--- src/rtl/key_debounce_multi.sv ---
// Multi-channel push-button conditioner: per-key 2-flop sync, debounce, and
// press/release/click/long/repeat event pulses. One key_debounce_chan per key.

module key_debounce_chan #(
    parameter int DEBOUNCE_CYCLES = 24900,
    parameter int LONG_CYCLES     = 1000000,
    parameter int REPEAT_CYCLES   = 250000
) (
    input  logic clk,
    input  logic reset,
    input  logic key_in,
    output logic key_level,
    output logic press_pulse,
    output logic release_pulse,
    output logic click_pulse,
    output logic long_pulse,
    output logic repeat_pulse
);

    localparam int DW = $clog2(DEBOUNCE_CYCLES + 1);
    localparam int HW = $clog2(LONG_CYCLES + 1);
    localparam int RW = (REPEAT_CYCLES > 0) ? $clog2(REPEAT_CYCLES + 1) : 1;
    localparam int REP_LAST_I = (REPEAT_CYCLES > 0) ? REPEAT_CYCLES - 1 : 0;
    localparam logic [DW-1:0] DB_LAST   = DW'(DEBOUNCE_CYCLES - 1);
    localparam logic [HW-1:0] HOLD_LAST = HW'(LONG_CYCLES - 1);
    localparam logic [RW-1:0] REP_LAST  = RW'(REP_LAST_I);
    localparam bit REPEAT_EN = (REPEAT_CYCLES > 0);

    typedef enum logic [1:0] {RELEASED, HELD_SHORT, HELD_LONG} state_t;

    state_t          state_q, state_d;
    logic [1:0]      sync_q, sync_d;
    logic [DW-1:0]   db_cnt_q, db_cnt_d;
    logic [HW-1:0]   hold_cnt_q, hold_cnt_d;
    logic [RW-1:0]   rep_cnt_q, rep_cnt_d;
    logic            level_q, level_d;
    logic            press_q, press_d;
    logic            release_q, release_d;
    logic            click_q, click_d;
    logic            long_q, long_d;
    logic            repeat_q, repeat_d;

    logic differ, accept, press_ev, release_ev;

    // Debounce datapath: a level change is accepted after DEBOUNCE_CYCLES
    // consecutive differing samples; any agreeing sample restarts the count.
    always_comb begin
        sync_d     = {sync_q[0], key_in};
        differ     = (sync_q[1] != level_q);
        accept     = differ && (db_cnt_q == DB_LAST);
        db_cnt_d   = '0;
        if (differ && !accept)
            db_cnt_d = db_cnt_q + DW'(1);
        level_d    = accept ? ~level_q : level_q;
        press_ev   = accept && !level_q;
        release_ev = accept && level_q;
    end

    always_ff @(posedge clk or posedge reset) begin
        if (reset) begin
            state_q <= RELEASED;
        end else begin
            state_q <= state_d;
        end
    end

    always_comb begin
        state_d = state_q;
        case (state_q)
            RELEASED:   if (press_ev) state_d = HELD_SHORT;
            HELD_SHORT: begin
                if (release_ev)                   state_d = RELEASED;
                else if (hold_cnt_q == HOLD_LAST) state_d = HELD_LONG;
            end
            HELD_LONG:  if (release_ev) state_d = RELEASED;
            default:    state_d = RELEASED;
        endcase
    end

    // Release wins over a coincident long or repeat edge.
    always_comb begin
        press_d    = press_ev;
        release_d  = release_ev;
        click_d    = 1'b0;
        long_d     = 1'b0;
        repeat_d   = 1'b0;
        hold_cnt_d = '0;
        rep_cnt_d  = '0;
        case (state_q)
            HELD_SHORT: begin
                click_d    = release_ev;
                long_d     = !release_ev && (hold_cnt_q == HOLD_LAST);
                hold_cnt_d = (hold_cnt_q == HOLD_LAST) ? hold_cnt_q : hold_cnt_q + HW'(1);
            end
            HELD_LONG: begin
                hold_cnt_d = hold_cnt_q;
                if (REPEAT_EN) begin
                    repeat_d  = !release_ev && (rep_cnt_q == REP_LAST);
                    rep_cnt_d = (rep_cnt_q == REP_LAST) ? '0 : rep_cnt_q + RW'(1);
                end
            end
            default: ;
        endcase
    end

    always_ff @(posedge clk or posedge reset) begin
        if (reset) begin
            sync_q     <= '0;
            db_cnt_q   <= '0;
            hold_cnt_q <= '0;
            rep_cnt_q  <= '0;
            level_q    <= 1'b0;
            press_q    <= 1'b0;
            release_q  <= 1'b0;
            click_q    <= 1'b0;
            long_q     <= 1'b0;
            repeat_q   <= 1'b0;
        end else begin
            sync_q     <= sync_d;
            db_cnt_q   <= db_cnt_d;
            hold_cnt_q <= hold_cnt_d;
            rep_cnt_q  <= rep_cnt_d;
            level_q    <= level_d;
            press_q    <= press_d;
            release_q  <= release_d;
            click_q    <= click_d;
            long_q     <= long_d;
            repeat_q   <= repeat_d;
        end
    end

    assign key_level     = level_q;
    assign press_pulse   = press_q;
    assign release_pulse = release_q;
    assign click_pulse   = click_q;
    assign long_pulse    = long_q;
    assign repeat_pulse  = repeat_q;

endmodule

module key_debounce_multi #(
    parameter int NUM_KEYS        = 4,
    parameter int DEBOUNCE_CYCLES = 24900,
    parameter int LONG_CYCLES     = 1000000,
    parameter int REPEAT_CYCLES   = 250000,
    parameter int ACTIVE_HIGH     = 1
) (
    input  logic                clk,
    input  logic                reset,
    input  logic [NUM_KEYS-1:0] key,
    output logic [NUM_KEYS-1:0] key_level,
    output logic [NUM_KEYS-1:0] press_pulse,
    output logic [NUM_KEYS-1:0] release_pulse,
    output logic [NUM_KEYS-1:0] click_pulse,
    output logic [NUM_KEYS-1:0] long_pulse,
    output logic [NUM_KEYS-1:0] repeat_pulse
);

    logic [NUM_KEYS-1:0] key_norm;

    assign key_norm = (ACTIVE_HIGH != 0) ? key : ~key;

    for (genvar i = 0; i < NUM_KEYS; i++) begin : g_chan
        key_debounce_chan #(
            .DEBOUNCE_CYCLES(DEBOUNCE_CYCLES),
            .LONG_CYCLES    (LONG_CYCLES),
            .REPEAT_CYCLES  (REPEAT_CYCLES)
        ) u_chan (
            .clk          (clk),
            .reset        (reset),
            .key_in       (key_norm[i]),
            .key_level    (key_level[i]),
            .press_pulse  (press_pulse[i]),
            .release_pulse(release_pulse[i]),
            .click_pulse  (click_pulse[i]),
            .long_pulse   (long_pulse[i]),
            .repeat_pulse (repeat_pulse[i])
        );
    end

endmodule
--- config.mk ---
export PLATFORM = asap7
export DESIGN_NAME = key_debounce_multi
export DESIGN_NICKNAME = d
export VERILOG_FILES = /design/src/rtl/key_debounce_multi.sv
export SDC_FILE = /design/constraint.sdc
export NUM_CORES = 1
export LEC_CHECK = 0
export BUFFER_PORTS_ARGS = -buffer_cell BUFx2_ASAP7_75t_R
export CAP_MARGIN = 20
export CORE_MARGIN = 1.5
export CORE_UTILIZATION = 57
export CORNER = BC
export DETAILED_ROUTE_END_ITERATION = 7
export GPL_TIMING_DRIVEN = 0
export PLACE_DENSITY = 0.83
export SLEW_MARGIN = 20
export SYNTH_ARGS = -nofsm -noshare
export SYNTH_HDL_FRONTEND = slang
export SYNTH_SLANG_ARGS = --single-unit
--- constraint.sdc ---
# times in ps, capacitances in fF
create_clock -name clk -period 540 [get_ports clk]
set_input_delay 108 -clock clk [delete_from_list [all_inputs] [get_ports clk]]
set_output_delay 108 -clock clk [all_outputs]
set_load 3 [all_outputs]
==> results.md <==
Logic synthesis
* 0.321 — Simple-Gate Fraction of Synth Area
* 196 µm² — Synth Cell Area
* 0.147 µm² — synthesized area divided by synthesized cell count
* DFFASRHQNx1_ASAP7_75t_R — Most used DFF post-synth
* 0.0964 — compound-gate portion of the synthesized area
* DFFASRHQNx1_ASAP7_75t_R (49%), AND3x1_ASAP7_75t_R (6.5%), NAND2x1_ASAP7_75t_R (5.4%) — main area contributors after synthesis
* 0 — post-synthesis adder-cell area fraction
* 0.0367 — xor-xnor portion of the synthesized cell area
* 1.00 — fraction of registers with async set or reset after synthesis
* 0.486 — Seq/Total Area, Yosys
* 0.486 — area share of the leading cell type in the synthesized netlist
* simple AND/OR/NAND/NOR gates — main combinational cell family by area after synthesis
* 252 — number of synthesized register bits
* 1340 — number of instances in the synthesized netlist
* 1 — Synth warnings
* 40 — number of distinct library cell variants in the gate-level netlist after synthesis
* DFFASRHQNx1_ASAP7_75t_R — cell taking the most area after synthesis

Global route
* 12.3k — vias in the first global route
* 91 — pin count of the biggest net entering global routing
* 0.0841 — aggregate global-route resource usage
* 0 — overall overflow remaining after global route
* 5.50 mm — first-pass GRT wire length

Critical path
* DFFASRHQNx1_ASAP7_75t_R — slowest cell on the critical path
* 190 ps — critical path arrival
* BUFx2_ASAP7_75t_R — cell seen most often among critical-path stages
* 38 ps — largest incremental delay on the critical path
* 6 — largest fanout on the critical path
* primary output — kind of end point of the critical path
* BUFx2 -> INVx1 -> BUFx2 -> BUFx2 — sequence of cells on the critical path
* 432 ps — endpoint required time on the critical path
* register — startpoint type of the worst setup path
* register to primary output — start-to-end type of the worst setup path

Timing
* 0 — number of hold-slack violations in the final timing report
* 0.548 — normalized max-slew margin
* 242 ps — Final Worst Setup Slack
* no — setup repair after global routing missed its margin
* 0.552 — share of the cycle needed by the critical path after routing
* 144 ps — Worst Max-Slew Pin Slew
* 298 ps — final critical-path required period
* 0 — final number of setup-violating endpoints
* 28.1 ps — Min Hold Slack
* 3360 MHz — fmax
* 6.31 ps — skew final
* 0 ps — final sum of negative setup slack
* 0 — Final Max Tran Viols

Power and ir drop
* 4910 nW/µm² — areal power density over the cells
* 105 nW — leakage power summed over all cells
* 0.00204 V — worst IR drop on VDD

Clocking
* 3 — maximum clock path buffer count
* done — CTS tree
* 12 ps — clock-pin transition on the worst setup and hold timing paths
* BUFx4_ASAP7_75t_R — Root Buffer
* 1 — H-tree levels
* 0 — Setup Buffers After CTS
* 30 — cts bufs inserted
* 77 ps — Skew-Pair Late Insertion Delay
* 0 — number of buffers inserted for hold repair after clock tree synthesis
* 0 — post-cts gate resize count
* 252 — CTS Sinks

Final layout
* 1660 — Final #Nets
* 0 — diodes inserted
* 1682 — number of fill cells in the layout
* 0.209 — fraction of layout cells with a size suffix above 1
* 89.2 µm² — multi-input combinational cell area
* DFFASRHQNx1_ASAP7_75t_R (252), TIEHIx1_ASAP7_75t_R (252), AND3x1_ASAP7_75t_R (147) — most frequent cells in the layout
* 95.5 µm² — sequential standard cell area
* 13.4% — area growth from synthesis to layout

Route
* M5 — highest signal layer in the routed design
* 0 — detailed-route DRC error count
* 1.69 mm — M3 layer wire length in the routed design
* 3.22 mm — final wirelength
* 7.37 — Vias/cell
* 3 — TritonRoute pass-1 iters
* 1.78 µm — routed wire length per instance
* 267 µm — Detail Route M4 WL
* 393 — number of DRC markers in iteration 0
* 0 — number of routed nets with antenna violations
* 1.21 mm — WL M2
* 13.4k — number of vias in the routed layout

Job
* 0 — # Max-Cap Violations

Floorplanning
* 0.578 — initial cell density of the core
* 68 — number of core rows
* 21.6 µm — horizontal die dimension
* 465 µm² — Die Area
* 21.6 µm — die extent in y
* 340 µm² — core region area
* 30 — Top-Level Pins

Min path
* register to register — class of the tightest hold or removal check

Placement
* 29 — Port Buf Inserts
* 2.25 mm — HPWL Detailed
* 0.550 — placer congestion estimate
* 292 ps — worst slack at placement

Status
* completed — run status

## power breakdown
part / leakage [nW] / internal [mW] / switching [mW]
Sequential: 25.3 / 0.393 / 0.00509
Clock: 7.32 / 0.397 / 0.251
Combinational: 72.3 / 0.0107 / 0.0374
## cell usage after synthesis (all sizes together), types with 31 or more instances
cell type    n
NAND2      123
AND3       147
BUF         75
DFFASRHQN  252
OR3         84
AND4        48
OR2         47
AO21        31
OAI21       35
OR4         75
INV        139
NOR2        39
AND2        51
## final timing paths
| check | from | to | slack (ps) | cells after the start |
|---|---|---|---|---|
| worst max-delay path | g_chan[0].u_chan.key_level$_DFFE_PP0P_ | key_level[0] | 242 | 4 |
| worst min-delay path | g_chan[0].u_chan.sync_q[0]$_DFF_PP0_ | g_chan[0].u_chan.sync_q[1]$_DFF_PP0_ | 28 | 1 |
| worst max register to register | g_chan[3].u_chan.hold_cnt_q[1]$_DFFE_PP0P_ | g_chan[3].u_chan.hold_cnt_q[6]$_DFFE_PP0P_ | 286 | 7 |
| worst min register to register | g_chan[0].u_chan.sync_q[0]$_DFF_PP0_ | g_chan[0].u_chan.sync_q[1]$_DFF_PP0_ | 28 | 1 |
| max in group asynchronous | reset | g_chan[3].u_chan.rep_cnt_q[11]$_DFF_PP0_ | 388 | 3 |
| min in group asynchronous | reset | g_chan[2].u_chan.long_pulse$_DFF_PP0_ | 46 | 2 |
## layout make-up
class,count,area share
sequential,252,0.429
tie,252,0.0495
clock buffer,53,0.0378
multi-input combinational,873,0.400
clock inverter,2,0.000720
tap,136,0.0178
timing repair buffer,31,0.0124
buffer,75,0.0252
inverter,139,0.0276
## sequential cells by signal (all words and copies together) (netlist names)
register and count:
g_chan.u_chan.hold_cnt_q 80, g_chan.u_chan.rep_cnt_q 72, g_chan.u_chan.db_cnt_q 60, g_chan.u_chan.state_q 8, g_chan.u_chan.sync_q 8, g_chan.u_chan.click_pulse 4
g_chan.u_chan.key_level 4, g_chan.u_chan.long_pulse 4, g_chan.u_chan.press_pulse 4, g_chan.u_chan.release_pulse 4, g_chan.u_chan.repeat_pulse 4
## cells by family after synthesis
kind of cell	after synthesis
compound gates	157
buf+inv	214
flops	252
simple gates	671
xor+xnor	45
other cells	1
## critical path, delay by kind of cell (launching register included)
family / cells / cell delay [ps]
DFF: 1 / 38
buffers and inverters: 4 / 73
## per-layer routing
metal / up-vias / GRT usage
M1: 5049 / -
M2: 7512 / 0.199
M3: 732 / 0.182
M4: 66 / 0.0150
M5: 0 / 0.0134
M6: 0 / 0
M7: - / 0
## per-stage QoR
stage	utilization	instances	area [µm²]	power, mW
3_3_place_gp	0.628	1756	214	0.453
2_1_floorplan	-	1591	207	0.448
3_5_place_dp	0.630	1758	214	0.455
5_1_grt	0.655	1813	223	1.13
4_1_cts	0.655	1813	223	1.10
6_report	0.655	1813	223	1.09
Note: power is estimated with default switching activity, not from simulation.
